[config.mk]
export PLATFORM = asap7
export DESIGN_NAME = apb2_pwm_led
export DESIGN_NICKNAME = d
export VERILOG_FILES = /design/src/rtl/apb2_pwm_led.sv
export SDC_FILE = /design/constraint.sdc
export NUM_CORES = 1
export LEC_CHECK = 0
export CAP_MARGIN = 25
export CORE_AREA = 1 1 13.3 13.5
export CORNER = WC
export DETAILED_ROUTE_END_ITERATION = 12
export DIE_AREA = 0 0 14.3 14.5
export DONT_BUFFER_PORTS = 1
export GPL_TIMING_DRIVEN = 0
export HOLD_SLACK_MARGIN = 10.0
export PLACE_DENSITY_LB_ADDON = 0.25
export REMOVE_ABC_BUFFERS = 1
export SYNTH_ARGS = -nofsm -noshare
export SYNTH_HDL_FRONTEND = slang
export SYNTH_SLANG_ARGS = --single-unit
[constraint.sdc]
# times in ps, capacitances in fF
create_clock -name pclk -period 1050 [get_ports pclk]
set_input_delay 157.5 -clock pclk [delete_from_list [all_inputs] [get_ports pclk]]
set_output_delay 157.5 -clock pclk [all_outputs]
set_load 3 [all_outputs]
[src/rtl/apb2_pwm_led.sv]
// ============================================================================
// apb2_pwm_led
// ----------------------------------------------------------------------------
// APB2 slave that drives one LED through an 8-bit PWM with an optional
// slow blink gate.
//
// Register map (byte address, decoded on paddr[7:2]):
//   0x00 CTRL       [2:0]  bit0 EN, bit1 BLINK_EN, bit2 INV
//   0x04 PRESCALE   [15:0] prescaler reload, tick when count == PRESCALE
//   0x08 DUTY       [7:0]  PWM compare, pwm = (pwm_cnt < DUTY)
//   0x0C BLINK_HALF [15:0] PWM periods per blink half-phase, minus one
//   0x10 STATUS     (RO)   bit0 led_o, bit1 blink phase, [15:8] PWM counter
//
// Ports:
//   pclk     in   single clock, shared with the APB master
//   prst     in   synchronous active-high reset
//   psel, penable, pwrite, paddr[7:0], pwdata[31:0], pstrb[3:0],
//   pprot[2:0] (ignored)                       APB2 request
//   prdata[31:0], pready, pslverr              APB2 response
//   led_o    out  registered LED drive
//
// Parameters:
//   RST_PRESCALE  PRESCALE value after reset
//   RST_DUTY      DUTY value after reset
//
// Build option:
//   APB2_PWM_LED_PSTRB_EN  when defined, writes honour pstrb per byte lane;
//                          otherwise pstrb is ignored and all implemented
//                          bits are written.
// ============================================================================
module apb2_pwm_led #(
  parameter logic [15:0] RST_PRESCALE = 16'd269,
  parameter logic [7:0]  RST_DUTY     = 8'd128
) (
  input  logic        pclk,
  input  logic        prst,
  input  logic        psel,
  input  logic        penable,
  input  logic        pwrite,
  input  logic [7:0]  paddr,
  input  logic [31:0] pwdata,
  input  logic [3:0]  pstrb,
  input  logic [2:0]  pprot,
  output logic [31:0] prdata,
  output logic        pready,
  output logic        pslverr,
  output logic        led_o
);

  // Register indices on paddr[4:2]; anything at or above 0x14 is rejected.
  localparam logic [2:0]  IDX_CTRL       = 3'd0;
  localparam logic [2:0]  IDX_PRESCALE   = 3'd1;
  localparam logic [2:0]  IDX_DUTY       = 3'd2;
  localparam logic [2:0]  IDX_BLINK_HALF = 3'd3;
  localparam logic [2:0]  IDX_STATUS     = 3'd4;
  localparam logic [7:0]  ADDR_LIMIT     = 8'h14;
  localparam logic [15:0] RST_BLINK_HALF = 16'd49;

`ifdef APB2_PWM_LED_PSTRB_EN
  // Byte-lane merge for the 16-bit registers: lanes with strobe 0 keep old bits.
  function automatic logic [15:0] lane_merge16(input logic [15:0] old_v,
                                               input logic [15:0] new_v,
                                               input logic [1:0]  strb);
    lane_merge16 = {(strb[1] ? new_v[15:8] : old_v[15:8]),
                    (strb[0] ? new_v[7:0]  : old_v[7:0])};
  endfunction
`endif

  // --------------------------------------------------------------------------
  // State
  // --------------------------------------------------------------------------
  logic [2:0]  ctrl_q,       ctrl_d;
  logic [15:0] prescale_q,   prescale_d;
  logic [7:0]  duty_q,       duty_d;
  logic [15:0] blink_half_q, blink_half_d;
  logic [15:0] pre_cnt_q,    pre_cnt_d;
  logic [7:0]  pwm_cnt_q,    pwm_cnt_d;
  logic [15:0] blink_cnt_q,  blink_cnt_d;
  logic        phase_q,      phase_d;
  logic        led_q,        led_d;

  // --------------------------------------------------------------------------
  // Combinational signals
  // --------------------------------------------------------------------------
  logic        addr_ok_s;
  logic        bad_s;
  logic        acc_s;
  logic        wr_en_s;
  logic [2:0]  reg_idx_s;
  logic        wr_ctrl_s;
  logic        wr_prescale_s;
  logic        wr_duty_s;
  logic        wr_blink_half_s;
  logic [2:0]  ctrl_wdata_s;
  logic [15:0] prescale_wdata_s;
  logic [7:0]  duty_wdata_s;
  logic [15:0] blink_half_wdata_s;
  logic        en_s;
  logic        blink_en_s;
  logic        inv_s;
  logic        tick_s;
  logic        wrap_s;
  logic        pwm_s;
  logic        unused_s;

  // Protection bits, upper data bits and (when unused) strobes carry no meaning.
  assign unused_s = ^{pprot, pwdata[31:16], pstrb};

  assign en_s       = ctrl_q[0];
  assign blink_en_s = ctrl_q[1];
  assign inv_s      = ctrl_q[2];

  // Zero wait states: the slave is always ready, in reset and out of it.
  assign pready = 1'b1;
  assign led_o  = led_q;

  // Address decode and error classification of the current APB request.
  always_comb begin
    reg_idx_s = paddr[4:2];
    acc_s     = psel & penable;
    addr_ok_s = (paddr[1:0] == 2'b00) && (paddr < ADDR_LIMIT);
    if (!addr_ok_s) begin
      bad_s = 1'b1;
    end else if (pwrite && (reg_idx_s == IDX_STATUS)) begin
      bad_s = 1'b1;
    end else begin
      bad_s = 1'b0;
    end
    pslverr = acc_s & bad_s;
    wr_en_s = acc_s & pwrite & ~bad_s;
  end

  // Per-register write strobes; errored accesses never reach a register.
  always_comb begin
    wr_ctrl_s       = wr_en_s & (reg_idx_s == IDX_CTRL);
    wr_prescale_s   = wr_en_s & (reg_idx_s == IDX_PRESCALE);
    wr_duty_s       = wr_en_s & (reg_idx_s == IDX_DUTY);
    wr_blink_half_s = wr_en_s & (reg_idx_s == IDX_BLINK_HALF);
  end

  // Write data per register, with optional byte-lane masking.
  always_comb begin
`ifdef APB2_PWM_LED_PSTRB_EN
    ctrl_wdata_s       = pstrb[0] ? pwdata[2:0] : ctrl_q;
    prescale_wdata_s   = lane_merge16(prescale_q, pwdata[15:0], pstrb[1:0]);
    duty_wdata_s       = pstrb[0] ? pwdata[7:0] : duty_q;
    blink_half_wdata_s = lane_merge16(blink_half_q, pwdata[15:0], pstrb[1:0]);
`else
    ctrl_wdata_s       = pwdata[2:0];
    prescale_wdata_s   = pwdata[15:0];
    duty_wdata_s       = pwdata[7:0];
    blink_half_wdata_s = pwdata[15:0];
`endif
  end

  // Register file next-state.
  always_comb begin
    ctrl_d       = ctrl_q;
    prescale_d   = prescale_q;
    duty_d       = duty_q;
    blink_half_d = blink_half_q;
    if (wr_ctrl_s) begin
      ctrl_d = ctrl_wdata_s;
    end else begin
      ctrl_d = ctrl_q;
    end
    if (wr_prescale_s) begin
      prescale_d = prescale_wdata_s;
    end else begin
      prescale_d = prescale_q;
    end
    if (wr_duty_s) begin
      duty_d = duty_wdata_s;
    end else begin
      duty_d = duty_q;
    end
    if (wr_blink_half_s) begin
      blink_half_d = blink_half_wdata_s;
    end else begin
      blink_half_d = blink_half_q;
    end
  end

  // Prescaler tick, PWM wrap and PWM compare, all from registered state.
  // The tick is gated by EN so a zero PRESCALE does not tick while disabled.
  always_comb begin
    tick_s = en_s & (pre_cnt_q == prescale_q);
    wrap_s = tick_s & (pwm_cnt_q == 8'd255);
    pwm_s  = (pwm_cnt_q < duty_q);
  end

  // Prescaler: 0..PRESCALE, restarted whenever PRESCALE is rewritten so a
  // smaller reload never leaves the count stranded above it.
  always_comb begin
    pre_cnt_d = pre_cnt_q;
    if (!en_s) begin
      pre_cnt_d = 16'd0;
    end else if (wr_prescale_s) begin
      pre_cnt_d = 16'd0;
    end else if (tick_s) begin
      pre_cnt_d = 16'd0;
    end else begin
      pre_cnt_d = pre_cnt_q + 16'd1;
    end
  end

  // PWM counter: free-running 8-bit, one step per tick, natural 255->0 wrap.
  always_comb begin
    pwm_cnt_d = pwm_cnt_q;
    if (!en_s) begin
      pwm_cnt_d = 8'd0;
    end else if (tick_s) begin
      pwm_cnt_d = pwm_cnt_q + 8'd1;
    end else begin
      pwm_cnt_d = pwm_cnt_q;
    end
  end

  // Blink counter and phase. The >= compare lets a BLINK_HALF lowered below
  // the running count take effect on the next wrap instead of after 64k wraps.
  always_comb begin
    blink_cnt_d = blink_cnt_q;
    phase_d     = phase_q;
    if (!en_s) begin
      blink_cnt_d = 16'd0;
      phase_d     = 1'b0;
    end else if (wrap_s) begin
      if (blink_cnt_q >= blink_half_q) begin
        blink_cnt_d = 16'd0;
        phase_d     = ~phase_q;
      end else begin
        blink_cnt_d = blink_cnt_q + 16'd1;
        phase_d     = phase_q;
      end
    end else begin
      blink_cnt_d = blink_cnt_q;
      phase_d     = phase_q;
    end
  end

  // LED drive: blink gate only passes the PWM while phase is 1.
  always_comb begin
    led_d = inv_s ^ (en_s & pwm_s & (~blink_en_s | phase_q));
  end

  // Read mux: combinational during any read cycle, zero otherwise.
  always_comb begin
    prdata = 32'd0;
    if (psel && !pwrite && addr_ok_s) begin
      case (reg_idx_s)
        IDX_CTRL:       prdata = {29'd0, ctrl_q};
        IDX_PRESCALE:   prdata = {16'd0, prescale_q};
        IDX_DUTY:       prdata = {24'd0, duty_q};
        IDX_BLINK_HALF: prdata = {16'd0, blink_half_q};
        IDX_STATUS:     prdata = {16'd0, pwm_cnt_q, 6'd0, phase_q, led_q};
        default:        prdata = 32'd0;
      endcase
    end else begin
      prdata = 32'd0;
    end
  end

  // State registers; reset wins over a coincident APB write.
  always_ff @(posedge pclk) begin
    if (prst) begin
      ctrl_q       <= 3'd0;
      prescale_q   <= RST_PRESCALE;
      duty_q       <= RST_DUTY;
      blink_half_q <= RST_BLINK_HALF;
      pre_cnt_q    <= 16'd0;
      pwm_cnt_q    <= 8'd0;
      blink_cnt_q  <= 16'd0;
      phase_q      <= 1'b0;
      led_q        <= 1'b0;
    end else begin
      ctrl_q       <= ctrl_d;
      prescale_q   <= prescale_d;
      duty_q       <= duty_d;
      blink_half_q <= blink_half_d;
      pre_cnt_q    <= pre_cnt_d;
      pwm_cnt_q    <= pwm_cnt_d;
      blink_cnt_q  <= blink_cnt_d;
      phase_q      <= phase_d;
      led_q        <= led_d;
    end
  end

endmodule

[asap7_excerpts/config.mk]
# From asap7/config.mk (excerpt)
# A value set with ?= is a default, which the design's own settings replace.
export DONT_USE_CELLS          = *x1p*_ASAP7* *xp*_ASAP7*
export DONT_USE_CELLS          += SDF* ICG*
export PLACE_DENSITY ?= 0.60
export MIN_ROUTING_LAYER       ?= M2
export MIN_CLK_ROUTING_LAYER   ?= M4
export MAX_ROUTING_LAYER       ?= M7
[asap7_excerpts/tech.lef]
# From asap7/lef/asap7_tech_1x_201209.lef (excerpt)
LAYER M2
  TYPE ROUTING ;
  DIRECTION HORIZONTAL ;
  WIDTH 0.018 ;
  PITCH 0.045 0.036 ;
END M2
LAYER M3
  TYPE ROUTING ;
  DIRECTION VERTICAL ;
  PITCH 0.036 ;
  WIDTH 0.018 ;
END M3
LAYER M4
  TYPE ROUTING ;
  DIRECTION HORIZONTAL ;
  PITCH 0.048 ;
  WIDTH 0.024 ;
END M4
LAYER M5
  TYPE ROUTING ;
  DIRECTION VERTICAL ;
  PITCH 0.048 ;
  WIDTH 0.024 ;
END M5
LAYER M6
  TYPE ROUTING ;
  DIRECTION HORIZONTAL ;
  PITCH 0.064 ;
  WIDTH 0.032 ;
END M6
LAYER M7
  TYPE ROUTING ;
  DIRECTION VERTICAL ;
  PITCH 0.064 ;
  WIDTH 0.032 ;
  TYPE ROUTING ;
  DIRECTION VERTICAL ;
END M7
# From asap7/lef/asap7sc7p5t_28_R_1x_220121a.lef (excerpt)
SITE asap7sc7p5t
  CLASS CORE ;
  SIZE 0.054 BY 0.270 ;
END asap7sc7p5t
[asap7_excerpts/setRC.tcl]
# From asap7/setRC.tcl (excerpt)
# kohm/um and fF/um, for estimates until the routed wires are extracted.
set_layer_rc -layer M2 -resistance 4.62311E-02 -capacitance 1.84542E-01
set_layer_rc -layer M3 -resistance 3.63251E-02 -capacitance 1.53955E-01
set_layer_rc -layer M4 -resistance 2.03083E-02 -capacitance 1.89434E-01
set_layer_rc -layer M5 -resistance 1.93005E-02 -capacitance 1.71593E-01
set_layer_rc -layer M6 -resistance 1.18619E-02 -capacitance 1.76146E-01
set_layer_rc -layer M7 -resistance 1.25311E-02 -capacitance 1.47030E-01
set_wire_rc -signal -resistance 3.23151E-02 -capacitance 1.73323E-01
set_wire_rc -clock -resistance 5.13971E-02 -capacitance 1.44549E-01
[asap7_excerpts/cells.lib]
/* An excerpt, not the whole library; the values are those that the flow read. Cells: for some kinds
   of gate, the type with the most instances after synthesis of run 1. It also covers part of the
   worst setup path after synthesis of run 1. Delay tables are given for some arcs of that path, cut
   to the rows and columns near its slews and loads. Where several tables fit an arc's edges, the
   slowest sets its delay; tables that set no delay on this path are left out. Units and nominal
   conditions, the same in each file, are given once. Other cells, attributes and tables are
   omitted. */
/* asap7/lib/NLDM/asap7sc7p5t_AO_RVT_SS_nldm_211120.lib.gz */
library (asap7sc7p5t_AO_RVT_SS_nldm_211120) {
  delay_model : table_lookup;
  capacitive_load_unit (1,ff);
  leakage_power_unit : "1pW";
  time_unit : "1ps";
  voltage_unit : "1V";
  nom_temperature : 100;
  nom_voltage : 0.63;
  operating_conditions (PVT_0P63V_100C) {
    process : 1;
    temperature : 100;
    voltage : 0.63;
  }
  lu_table_template (delay_template_7x7_x1) {
    variable_1 : input_net_transition;
    variable_2 : total_output_net_capacitance;
  }
  cell (AO21x1_ASAP7_75t_R) {
    area : 0.08748;
    pin (Y) {
      direction : output;
      function : "(A1 * A2) + (B)";
      timing () {
        related_pin : "A2";
        timing_sense : positive_unate;
        timing_type : combinational;
        cell_fall (delay_template_7x7_x1) {
          index_1 ("20, 40");
          index_2 ("0.72, 1.44");
          values ( \
            "32.7014, 37.2763", \
            "38.4522, 42.9665" \
          );
        }
      }
    }
    pin (A1) {
      direction : input;
      capacitance : 0.514506;
      rise_capacitance : 0.514506;
      fall_capacitance : 0.50706;
    }
    pin (A2) {
      direction : input;
      capacitance : 0.528252;
      rise_capacitance : 0.528014;
      fall_capacitance : 0.528252;
    }
    pin (B) {
      direction : input;
      capacitance : 0.529141;
      rise_capacitance : 0.525341;
      fall_capacitance : 0.529141;
    }
  }
}
/* asap7/lib/NLDM/asap7sc7p5t_INVBUF_RVT_SS_nldm_220122.lib.gz */
library (asap7sc7p5t_INVBUF_RVT_SS_nldm_211120) {
  lu_table_template (delay_template_7x7_x1) {
    variable_1 : input_net_transition;
    variable_2 : total_output_net_capacitance;
  }
  cell (BUFx2_ASAP7_75t_R) {
    area : 0.0729;
    leakage_power () {
      value : 1885.9;
    }
    pin (Y) {
      direction : output;
      function : "A";
      timing () {
        related_pin : "A";
        timing_sense : positive_unate;
        timing_type : combinational;
        cell_fall (delay_template_7x7_x1) {
          index_1 ("5, 10");
          index_2 ("2.88, 5.76");
          values ( \
            "32.3373, 40.2369", \
            "33.9744, 41.8852" \
          );
        }
      }
    }
    pin (A) {
      direction : input;
      capacitance : 0.5065;
      rise_capacitance : 0.5065;
      fall_capacitance : 0.506375;
    }
  }
  cell (INVx1_ASAP7_75t_R) {
    area : 0.04374;
    pin (Y) {
      direction : output;
      function : "!A";
      timing () {
        related_pin : "A";
        timing_sense : negative_unate;
        timing_type : combinational;
        cell_rise (delay_template_7x7_x1) {
          index_1 ("10, 20");
          index_2 ("1.44, 2.88, 5.76");
          values ( \
            "16.4251, 25.6911, 44.1006", \
            "20.0288, 29.3156, 47.7034" \
          );
        }
      }
    }
    pin (A) {
      direction : input;
      capacitance : 0.578766;
      rise_capacitance : 0.578766;
      fall_capacitance : 0.578112;
    }
  }
}
/* asap7/lib/NLDM/asap7sc7p5t_OA_RVT_SS_nldm_211120.lib.gz */
library (asap7sc7p5t_OA_RVT_SS_nldm_211120) {
  lu_table_template (delay_template_7x7_x1) {
    variable_1 : input_net_transition;
    variable_2 : total_output_net_capacitance;
  }
  cell (OA21x2_ASAP7_75t_R) {
    area : 0.10206;
    pin (Y) {
      direction : output;
      function : "(A1 * B) + (A2 * B)";
      timing () {
        related_pin : "B";
        timing_sense : positive_unate;
        timing_type : combinational;
        when : "(A1 * !A2)";
        cell_rise (delay_template_7x7_x1) {
          index_1 ("20, 40, 80");
          index_2 ("2.88, 5.76");
          values ( \
            "41.0318, 51.1656", \
            "45.9779, 56.11", \
            "54.4008, 64.7197" \
          );
        }
      }
    }
    pin (A1) {
      direction : input;
      capacitance : 0.513005;
      rise_capacitance : 0.508331;
      fall_capacitance : 0.513005;
    }
    pin (A2) {
      direction : input;
      capacitance : 0.542924;
      rise_capacitance : 0.542924;
      fall_capacitance : 0.542145;
    }
    pin (B) {
      direction : input;
      capacitance : 0.531608;
      rise_capacitance : 0.531608;
      fall_capacitance : 0.525547;
    }
  }
}
/* asap7/lib/NLDM/asap7sc7p5t_SEQ_RVT_SS_nldm_220123.lib */
library (asap7sc7p5t_SEQ_RVT_SS_nldm_220123) {
  cell (DFFHQNx1_ASAP7_75t_R) {
    area : 0.2916;
    leakage_power () {
      value : 3148.24;
    }
    pin (QN) {
      direction : output;
      function : "IQN";
    }
    pin (CLK) {
      direction : input;
      capacitance : 0.446638;
      rise_capacitance : 0.446567;
      fall_capacitance : 0.446638;
    }
    pin (D) {
      direction : input;
      capacitance : 0.524726;
      rise_capacitance : 0.524726;
      fall_capacitance : 0.518657;
    }
    ff (IQN,IQNN) {
      clocked_on : "CLK";
      next_state : "!D";
    }
  }
}
/* asap7/lib/NLDM/asap7sc7p5t_SIMPLE_RVT_SS_nldm_211120.lib.gz */
library (asap7sc7p5t_SIMPLE_RVT_SS_nldm_211120) {
  lu_table_template (delay_template_7x7_x1) {
    variable_1 : input_net_transition;
    variable_2 : total_output_net_capacitance;
  }
  cell (AND3x1_ASAP7_75t_R) {
    area : 0.08748;
    pin (Y) {
      direction : output;
      function : "(A * B * C)";
      timing () {
        related_pin : "C";
        timing_sense : positive_unate;
        timing_type : combinational;
        cell_rise (delay_template_7x7_x1) {
          index_1 ("20, 40, 80");
          index_2 ("0.72, 1.44, 2.88");
          values ( \
            "37.4584, 43.3285, 53.571", \
            "41.2338, 47.1267, 57.3482", \
            "47.3412, 53.3992, 63.8947" \
          );
        }
      }
    }
    pin (A) {
      direction : input;
      capacitance : 0.548668;
      rise_capacitance : 0.547046;
      fall_capacitance : 0.548668;
    }
    pin (B) {
      direction : input;
      capacitance : 0.511133;
      rise_capacitance : 0.511133;
      fall_capacitance : 0.501984;
    }
    pin (C) {
      direction : input;
      capacitance : 0.510343;
      rise_capacitance : 0.510343;
      fall_capacitance : 0.499426;
    }
  }
  cell (NAND2x1_ASAP7_75t_R) {
    area : 0.08748;
    leakage_power () {
      value : 1019.9;
    }
    pin (Y) {
      direction : output;
      function : "(!A) + (!B)";
    }
    pin (A) {
      direction : input;
      capacitance : 0.924899;
      rise_capacitance : 0.924899;
      fall_capacitance : 0.89242;
    }
    pin (B) {
      direction : input;
      capacitance : 0.924444;
      rise_capacitance : 0.924352;
      fall_capacitance : 0.924444;
    }
  }
}
==> The excerpt's cells in the synthesized netlist of run 1 <==
{ "synth_cell_usage": {"columns": ["cell", "n", "area_um2"], "rows": [
  ["DFFHQNx1", 85, 24.786],
  ["BUFx2", 77, 5.613],
  ["NAND2x1", 73, 6.386],
  ["INVx1", 52, 2.274],
  ["AND3x1", 26, 2.274],
  ["AO21x1", 19, 1.662],
  ["OA21x2", 16, 1.633],
  ["other types (33)", 249, 28.854],
  ["all cells", 597, 73.483]
]} }

==> Slew, load and delay along the worst setup path after synthesis of run 1 <==
No wires, ideal clock.
{ "synth_launch": {"kind": "in2out", "port_arrival_ps": 157.5} }
{ "synth_path_arcs": {"columns": ["cell", "pins", "edge_in_out", "in_slew_ps", "fanout", "load_cap_fF", "arc_delay_ps"], "rows": [
  ["BUFx2", "A -> Y", "fall -> fall", 0.0, 10, 5.13, 36.9],
  ["OR2x2", "A -> Y", "fall -> fall", 32.5, 6, 3.01, 48.1],
  ["AO21x1", "A2 -> Y", "fall -> fall", 25.5, 1, 0.58, 33.4],
  ["INVx1", "A -> Y", "fall -> rise", 14.1, 2, 1.53, 18.5],
  ["AND3x1", "C -> Y", "rise -> rise", 26.2, 3, 1.44, 44.5],
  ["BUFx2", "A -> Y", "rise -> rise", 30.0, 10, 5.15, 46.2],
  ["OA21x2", "B -> Y", "rise -> rise", 42.2, 1, 3.00, 46.9]
]} }
{ "synth_capture": {"arrival_ps": 431.9, "required_ps": 892.5, "slack_ps": 460.6} }

==> results of run 1 <==
## final cells by class
class	count	area, um^2	share of cell area [%]
multi-input cells	378	40.4	55.0
flip-flops and latches	85	24.8	33.8
well taps	92	2.68	3.65
inverters	52	2.29	3.12
clock buffers	13	1.75	2.38
tie cells	17	0.744	1.01
repair buffers	4	0.642	0.874
clock inverters	2	0.146	0.199
## metrics by stage
step	instance area [um^2]	hold WS (ps)	power (mW)	setup WS, ps
after floorplan	68.2	86.1	0.0828	384
after global placement	70.9	91.2	0.0833	315
after detailed placement	71.3	91.1	0.0833	399
after CTS	73.2	58.0	0.131	399
after global routing	73.4	50.8	0.135	391
final	73.4	60.9	0.131	400
## path summary, 6_finish.rpt
path	start	to	slack, ps
worst min register to register	blink_cnt_q[10]	blink_cnt_q[10]	94
worst min-delay path	prst	blink_half_q[5]	61
worst max register to register	pre_cnt_q[12]	blink_cnt_q[2]	434
worst max-delay path	paddr[6]	prdata[6]	400
## Yosys cell counts, types with 2 or more instances
| cell type | n | area, um^2 |
|---|---|---|
| AND3x1 | 26 | 2.27 |
| OR5x1 | 5 | 0.583 |
| NOR2x1 | 19 | 1.66 |
| OAI22x1 | 8 | 1.17 |
| DFFHQNx1 | 85 | 24.8 |
| AO222x2 | 2 | 0.350 |
| AO22x1 | 7 | 0.919 |
| NAND2x1 | 73 | 6.39 |
| OR3x1 | 19 | 1.66 |
| OA211x2 | 57 | 6.65 |
| BUFx2 | 77 | 5.61 |
| AOI21x1 | 5 | 0.583 |
| XOR2x2 | 14 | 2.25 |
| OR4x1 | 11 | 1.12 |
| OAI21x1 | 15 | 1.75 |
| INVx1 | 52 | 2.27 |
| OA222x2 | 3 | 0.525 |
| BUFx3 | 2 | 0.175 |
| OR2x2 | 22 | 1.92 |
| OA22x2 | 4 | 0.583 |
| OR5x2 | 3 | 0.394 |
| XNOR2x2 | 12 | 1.92 |
| AO221x1 | 4 | 0.583 |
| AND2x2 | 20 | 1.75 |
| OA21x2 | 16 | 1.63 |
| AO21x1 | 19 | 1.66 |
| AOI221x1 | 2 | 0.408 |
| OR4x2 | 2 | 0.233 |
| AO32x1 | 2 | 0.233 |
## routing by layer
metal / wire [um] / vias to the layer above
M1: - / 1894
M2: 551 / 2622
M3: 719 / 206
M4: 91 / 69
M5: 66 / 0
M6: 0 / 0
M7: 0 / -
## cell families after synthesis
family	count (synthesis)	synth area share (%)
AOI/OAI and AO/OA	146	23.7
buffers and inverters	132	11.2
other	2	0.119
DFF	85	33.7
xor gates and xnor gates	27	5.91
adders and majority gates	1	0.179
and+or+nand+nor	204	25.2
## flip-flops by register name, indices dropped and copies added (netlist names)
signal        flops
prescale_q       16
led_o             1
pre_cnt_q        16
phase_q           1
blink_half_q     16
blink_cnt_q      16
ctrl_q            3
pwm_cnt_q         8
duty_q            8
## power by group
part / leakage, nW / internal [mW] / switching (mW)
registers: 219 / 0.0749 / 0.0000284
logic: 741 / 0.00138 / 0.00301
clock network: 33.9 / 0.0254 / 0.0257
## cells in the final DEF, fill, tap and decap left out, types with 12 or more instances in the layout
cell type   n
AND2x2     20
AND3x1     26
AO21x1     19
DFFHQNx1   85
INVx1      51
NAND2x1    73
NOR2x1     19
OA211x2    57
OA21x2     16
OAI21x1    15
OR2x2      22
OR3x1      19
TIELOx1    16
XNOR2x2    12
XOR2x2     14
==> metrics.txt, run 1 <==
outcome finished clean; Gate Count Post-Synth a little under 600; RSZ-0062 raised after global routing false; gpl congestion 0.552; grt M3 use 17.7%; Routed Antenna Nets 0; critical path arrival a little under 500 ps; die area 207 um^2; post-synthesis cell area 73.5 um^2; initial core utilization between 40% and 50%; Setup Viol. Count Final 0; Clock Skew roughly 6.7 ps; # diodes 0; Min-Delay Path Depth 1; CTS buffer count 9; post-DP HPWL 1080 um; Via density between 7 and 8; VDD IR-drop max 0.000701 V; Clock Path Buffers 2; gr busiest metal M3; asr flop ratio synth 0%; Clock Latency Late Sink 95 ps; nets 599; first-pass GRT wire length 2210 um; kind of start point of the critical path primary input; Tcrit/Tclk final 61.9%; Top delay family on crit path simple AND/OR/NAND/NOR gates; CP Capture Type output port; P per Cell Area between 1500 and 2000 nW/um^2; Crit path required time 893 ps; area delta synth->final -0.0592%; final wirelength 1430 um; CP peak stage delay 87 ps; setup TNS 0 ps; Max Cap Viol 0; post-cts resize count 0; Fmax 1540 MHz; total iterations of the first detailed-routing run 4; layout cell share with drive strength beyond 1 32.5%; Yosys warning total 1; post-CTS setup buffer count 0; Layout Cells excl Fill 643; crit-path cells OR5x1 > AO21x1 > INVx1 > AND3x1 > AND2x2 > OA21x2; htree depth 3; Final min period between 600 and 700 ps; DIE WIDTH approximately 14 um; Root Driver BUFx4; # hold bufs at CTS 0; worst path bufs/invs 1; Slew Limit Fails 0; drt wl/cell 2.22 um; flop and latch count out of synthesis 85; largest net degree at the start of global routing 37; worst reg2reg path depth 7; Post-route DRC 0; M4 Resource Use GR 2.43%; DR vias between 4000 and 5000; CORE AREA 152 um^2; post-synth cell types 40; Die Y-Extent 14.5 um; IO Count 87; gr usage total roughly 8.4%; CTS tree done; Setup CP Type in2out; Syn Area/Cell 0.123 um^2; Hold Vio Cnt, Final 0; IO Port Bufs 0; Synth Flop Type DFFHQNx1; Initial DRC Count 77; vias in the first global route 4537; worst slew pin tran 209 ps; Reg clk slew, reported paths 39 ps; dpl cells 627; Slew HR 34.7%; post-synthesis sequential area ratio 33.7%; global-route M2 utilization between 15 and 20%; site row count 46; worst-path fanout max 12; GR Overflow Total 0; final core utilization 48.2%; CP Depth 6; slowest CP cell AND3x1; Leak between 900 and 1000 nW; Filler Cell Count 791; clock sink count 85; Worst Hold Class in2reg
(Power assumes the default switching activity.)
==> run 2, diff against run 1 <==
==> constraint.sdc (replaced) <==
# times in ps, capacitances in fF
create_clock -name pclk -period 640 [get_ports pclk]
set_input_delay 96 -clock pclk [delete_from_list [all_inputs] [get_ports pclk]]
set_output_delay 96 -clock pclk [all_outputs]
set_load 3 [all_outputs]
==> run 2 against run 1 <==
  * Sequential power rose by 64%
  * Final cell count grew 0.47%
  * Flip-flop and latch count unchanged
  * Worst setup slack worse by 370 ps
  * Critical path depth grew 1
  * Utilization up 0.14 points
  * Worst hold slack lost 41 ps
  * Largest power group unchanged
  * Via count increased by 0.40%
  * Wire length increased by 0.63%
  * Clock-buffer cell count unchanged
  * Power is 64% higher
  * Non-clock buffer count up 3
==> metrics.txt, run 2 (synthesis results as in run 1) <==
die area 207 um^2 (unchanged); Clock Path Buffers 2 (unchanged); P per Cell Area 2920 nW/um^2 (was 1790 nW/um^2); worst reg2reg path depth 7 (unchanged); CTS tree done (unchanged); first-pass GRT wire length 2210 um (about the same); clock sink count 85 (unchanged); CP Capture Type flop (was output port); gr usage total 8.45% (was 8.43%); combinational share of power 3.9% (about the same); Initial DRC Count 100 (was 77); Pint 0.167 mW (was 0.102 mW); Layout Cells excl Fill 646 (was 643); Min-Delay Path Depth 1 (unchanged); most frequent cells in the layout 85 x DFFHQNx1, 73 x NAND2x1, 57 x OA211x2 (unchanged); Tcrit/Tclk final 95.6%; Routed Antenna Nets 0 (unchanged); post-route setup slack 27.9 ps (was 400 ps); Final min period slightly above 600 ps; dpl cells 627 (unchanged); Clock Power Share 38.9% (about the same); post-CTS setup buffer count 0 (unchanged); CORE AREA 152 um^2 (unchanged); dpl ws 29.4 ps (was 399 ps); htree depth 3 (unchanged); Reg clk slew, reported paths 41 ps (was 39 ps); Post-route DRC 0 (unchanged); Hold Vio Cnt, Final 0 (unchanged); # diodes 0 (unchanged); site row count 46 (unchanged); Root Driver BUFx4 (unchanged); Slew Limit Fails 0 (unchanged); outcome finished clean (unchanged); worst-path fanout max 13 (was 12); Sw Ratio 22.0% (was 21.9%); Slew HR 35.4% (was 34.7%); Psw 0.0475 mW (was 0.0287 mW); VDD IR-drop max 0.00115 V (was 0.000701 V); Clock Latency Late Sink 96 ps (was 95 ps); GR Overflow Total 0 (unchanged); Leak 997 nW (was 995 nW); Clock Skew 7.84 ps (was 6.74 ps); Fmax ~1600 MHz; gpl congestion 0.552 (unchanged); Setup CP Type reg2reg (was in2out); kind of start point of the critical path flop (was primary input); DIE WIDTH 14.3 um (unchanged); area delta synth->final 0.238% (was -0.0592%); drt wl/cell 2.23 um (was 2.22 um); nets 602 (was 599); largest net degree at the start of global routing 37 (unchanged); layout cell share with drive strength beyond 1 32.9% (was 32.5%); critical path arrival 706 ps (was 493 ps); RSZ-0062 raised after global routing false (unchanged); final wirelength 1440 um (was 1430 um); worst slew pin tran 207 ps (was 209 ps); CTS buffer count 9 (unchanged); DR vias 4810 (was 4791); Setup Viol. Count Final 0 (unchanged); post-DP HPWL 1080 um (unchanged); total iterations of the first detailed-routing run 4 (unchanged); Worst Hold Class in2reg (unchanged); vias in the first global route 4539 (was 4537); Crit path required time 734 ps (was 893 ps); most common cell after layout, fill and taps aside DFFHQNx1 (unchanged); Max Cap Viol 0 (unchanged); IO Port Bufs 0 (unchanged); initial core utilization 48.3% (unchanged); Via density 7.45 (about the same); Sequential Power Share 57.2% (about the same); Die Y-Extent 14.5 um (unchanged); IO Count 87 (unchanged)
==> run 2: final cells by class <==
cell class,instances,area (um^2)
multi-input combinational,378,40.4
timing repair buffer,7,0.860
inverter,52,2.29
tap,92,2.68
tie,17,0.744
clock buffer,13,1.75
fill,794,78.6
clock inverter,2,0.146
sequential,85,24.8
==> run 2: power by group through the flow <==
| stage | logic, mW | registers [mW] | clock network, mW |
|---|---|---|---|
| floorplan | 0.00671 | 0.128 | 0 |
| global placement | 0.00751 | 0.128 | 0 |
| detailed placement | 0.00756 | 0.128 | 0 |
| CTS | 0.00783 | 0.123 | 0.0843 |
| global route | 0.00883 | 0.123 | 0.0887 |
| finish | 0.00841 | 0.123 | 0.0838 |
==> run 2: metal layers <==
layer,global-route usage (%),part of all wire [%],routed length (um),up-vias
M4,2.41,6.1,87,67
M2,17.7,39,561,2641
M3,17.7,50,722,202
M5,3.31,4.6,66,0
M1,-,-,-,1900
M7,0,0,0,-
M6,0,0,0,0
==> run 2: what timing repair did <==
action | CTS | global route
endpoints found under the hold margin | 8 | 3
hold buffers | 1 | 2
resized for setup | 0 | 0
==> run 2: critical path, cell delays in order, from the launching register on <==
cell and delay [ps]:
DFFHQNx1 111, INVx1 34, AO222x2 68, OR4x1 61, OR4x2 107, NOR2x1 75, OAI21x1 70, OA211x2 81
==> run 2: stage by stage <==
step	utilization, %	setup TNS (ps)	hold WS (ps)	power, mW	instance area, um^2
detailed placement	46.8	0	91.1	0.136	71.3
finish	48.4	0	19.8	0.215	73.7
global placement	46.6	-362	91.2	0.136	70.9
floorplan	-	0	86.1	0.135	68.2
global route	48.4	0	10.3	0.221	73.7
CTS	48.1	0	17.6	0.215	73.3
==> run 2: path summary, 6_finish.rpt <==
check	from	endpoint	slack, ps
hold reg to reg	blink_cnt_q[10]	blink_cnt_q[10]	94
hold / removal	pwdata[3]	blink_half_q[3]	20
setup / recovery	pre_cnt_q[12]	blink_cnt_q[3]	28
setup reg to reg	pre_cnt_q[12]	blink_cnt_q[3]	28
==> run 3, diff against run 2 <==
--- a/config.mk
+++ b/config.mk
@@ -6,15 +6,16 @@
 export NUM_CORES = 1
 export LEC_CHECK = 0
 export CAP_MARGIN = 25
-export CORE_AREA = 1 1 13.3 13.5
+export CELL_PAD_IN_SITES_DETAIL_PLACEMENT = 1
+export CELL_PAD_IN_SITES_GLOBAL_PLACEMENT = 1
+export CORE_AREA = 1 1 13.9 14.1
 export CORNER = WC
 export DETAILED_ROUTE_END_ITERATION = 12
-export DIE_AREA = 0 0 14.3 14.5
+export DIE_AREA = 0 0 14.9 15.1
 export DONT_BUFFER_PORTS = 1
 export GPL_TIMING_DRIVEN = 0
 export HOLD_SLACK_MARGIN = 10.0
 export PLACE_DENSITY_LB_ADDON = 0.25
-export REMOVE_ABC_BUFFERS = 1
 export SYNTH_ARGS = -nofsm -noshare
 export SYNTH_HDL_FRONTEND = slang
 export SYNTH_SLANG_ARGS = --single-unit
==> constraint.sdc (replaced) <==
# times in ps, capacitances in fF
create_clock -name pclk -period 500 [get_ports pclk]
set_input_delay 75 -clock pclk [delete_from_list [all_inputs] [get_ports pclk]]
set_output_delay 75 -clock pclk [all_outputs]
set_load 3 [all_outputs]
==> run 3 against run 2 <==
  * The flow now finishes with violations (setup timing)
  * Power is 33% higher
  * Global-route usage is 1.3 points higher
  * Maximum frequency is 13% higher
  * Clock power increased by 37%
  * Die area is 8.5% higher
  * Combinational power increased by 75%
  * Flip-flop and latch count did not move
  * Non-clock buffer count is 136 higher
  * Utilization rose by 2.8 points
  * Highest routed layer unchanged
==> metrics.txt, run 3 (synthesis results as in run 1) <==
DIE WIDTH 14.9 um (was 14.3 um); Setup Viol. Count Final 41 (was 0); # diodes 0 (unchanged); Initial DRC Count 118 (was 100); outcome finished with violations (was finished clean); drt wl/cell 2.31 um (was 2.23 um); die area 225 um^2 (was 207 um^2); Post-route DRC 0 (unchanged); Final min period 543 ps (was 612 ps); gr usage total 9.75% (was 8.45%); critical path arrival 621 ps (was 706 ps); dpl cell area 77.2 um^2 (was 71.3 um^2); Root Driver BUFx4 (unchanged); worst-path fanout max 8 (was 13); kind of start point of the critical path flop (unchanged); Leak 1300 nW (was 997 nW); Max Cap Viol 0 (unchanged); nets 738 (was 602); crit-path cells XOR2x2 > AO221x1 > OR4x1 > OR4x2 > BUFx6f > OR4x2 > XNOR2x2 > AND2x2 (was INVx1 > AO222x2 > OR4x1 > OR4x2 > NOR2x1 > OAI21x1 > OA211x2); RSZ-0062 raised after global routing true (was false); Clock Latency Late Sink 98 ps (was 96 ps); CP Capture Type flop (unchanged); dpl cells 708 (was 627); post-route setup slack -42.8 ps (was 27.9 ps); Clock Skew 7.10 ps (was 7.84 ps); Clock Path Buffers 2 (unchanged); worst slew pin tran 124 ps (was 207 ps); Layout Cells excl Fill 787 (was 646); site row count 48 (was 46); multi-input combinational cell area 40.6 um^2 (was 40.4 um^2); most common cell after layout, fill and taps aside BUFx2 (was DFFHQNx1); M3 wire length 919 um (was 722 um); post-DP HPWL 1360 um (was 1080 um); CORE AREA 167 um^2 (was 152 um^2); Slew HR 61.3% (was 35.4%); Slew Limit Fails 0 (unchanged); GR Overflow Total 0 (unchanged); final wirelength 1820 um (was 1440 um); clock sink count 85 (unchanged); Tcrit/Tclk final 109% (was 95.6%); Storage cell area 24.8 um^2 (unchanged); vias in the first global route 5133 (was 4539); Reg clk slew, reported paths 45 ps (was 41 ps); IO Count 87 (unchanged); Via density 6.93 (was 7.45); Crit path required time 579 ps (was 734 ps); initial core utilization 44.1% (was 48.3%); failing checks setup timing; area delta synth->final 16.1% (was 0.238%); htree depth 3 (unchanged); Die Y-Extent 15.1 um (was 14.5 um); Worst path most repeated cell OR4x2; layout cell share with drive strength beyond 1 46.7% (was 32.9%); Worst Hold Class in2reg (unchanged); final core utilization 51.2% (was 48.4%); DR vias 5451 (was 4810); P per Cell Area 3370 nW/um^2 (was 2920 nW/um^2); largest net degree at the start of global routing 17 (was 37); Hold Vio Cnt, Final 0 (unchanged); slowest CP cell DFFHQNx1 (unchanged); Routed Antenna Nets 0 (unchanged); first-pass GRT wire length 2720 um (was 2210 um); total iterations of the first detailed-routing run 4 (unchanged); post-route cell area 85.3 um^2 (was 73.7 um^2); gpl congestion 0.597 (was 0.552); CP peak stage delay 97 ps (was 111 ps); Fmax 1840 MHz (was 1630 MHz); CTS buffer count 9 (unchanged); most frequent cells in the layout 123 x BUFx2, 85 x DFFHQNx1, 73 x NAND2x1 (was 85 x DFFHQNx1, 73 x NAND2x1, 57 x OA211x2); M2 Routed Length 693 um (was 561 um); routed wl M4 122 um (was 87 um); IO Port Bufs 0 (unchanged); Setup CP Type reg2reg (unchanged); dpl ws -81.5 ps (was 29.4 ps); VDD IR-drop max 0.00152 V (was 0.00115 V); Filler Cell Count 1152 (was 794); CTS tree done (unchanged)
==> run 3: cell type report <==
| class | instances | area share, % |
|---|---|---|
| multi-input cells | 378 | 47.7 |
| clock buffers | 11 | 1.83 |
| repair buffers | 67 | 6.55 |
| clock inverters | 5 | 1.13 |
| well taps | 96 | 3.28 |
| inverters | 52 | 2.68 |
| plain buffers | 76 | 6.94 |
| flip-flops and latches | 85 | 29.1 |
| tie cells | 17 | 0.872 |
==> run 3: layer usage <==
| metal | track usage [%] | part of all wire [%] | vias to the layer above |
|---|---|---|---|
| M2 | 20.9 | 38 | 2944 |
| M7 | 0 | 0 | - |
| M4 | 2.30 | 6.7 | 69 |
| M3 | 20.5 | 51 | 265 |
| M1 | - | - | 2173 |
| M6 | 0 | 0 | 0 |
| M5 | 3.54 | 4.6 | 0 |
==> run 3: final timing paths <==
| path | from | to | slack (ps) | depth (start not counted) |
|---|---|---|---|---|
| worst max-delay path | pre_cnt_q[2] | blink_cnt_q[12] | -43 | 8 |
| worst min-delay path | pwdata[5] | blink_half_q[5] | 21 | 2 |
| worst max register to register | pre_cnt_q[2] | blink_cnt_q[12] | -43 | 8 |
| worst min register to register | blink_cnt_q[10] | blink_cnt_q[10] | 93 | 1 |
==> run 3: per-stage QoR <==
| step | hold slack, ps | TNS [ps] | power [mW] |
|---|---|---|---|
| after global routing | 12.8 | -1303 | 0.295 |
| after floorplan | 86.1 | -443 | 0.176 |
| final | 20.9 | -921 | 0.287 |
| after global placement | 90.7 | -1848 | 0.178 |
| after detailed placement | 93.2 | -1984 | 0.178 |
| after CTS | 17.1 | -1201 | 0.289 |
==> run 3: where the power goes <==
group          switching (mW)  internal (mW)
registers           0.0000588          0.157
logic                 0.00853        0.00509
clock network          0.0619         0.0535
==> run 3: timing repair <==
| item | in CTS | in global routing |
|---|---|---|
| gates cloned | 1 | 1 |
| resized for setup | 22 | 7 |
| pin swaps | 19 | 21 |
| hold buffers | 5 | 0 |
| setup buffers | 39 | 22 |
| endpoints found under the setup margin | 36 | 41 |
| endpoints found under the hold margin | 5 | 0 |
==> run 3: critical path, delay by kind of cell, from the launching register on <==
family	cells	cell delay [ps]
DFF	1	97
xor gates and xnor gates	2	94
and+or+nand+nor	4	237
buffers and inverters	1	43
AOI/OAI and AO/OA	1	47
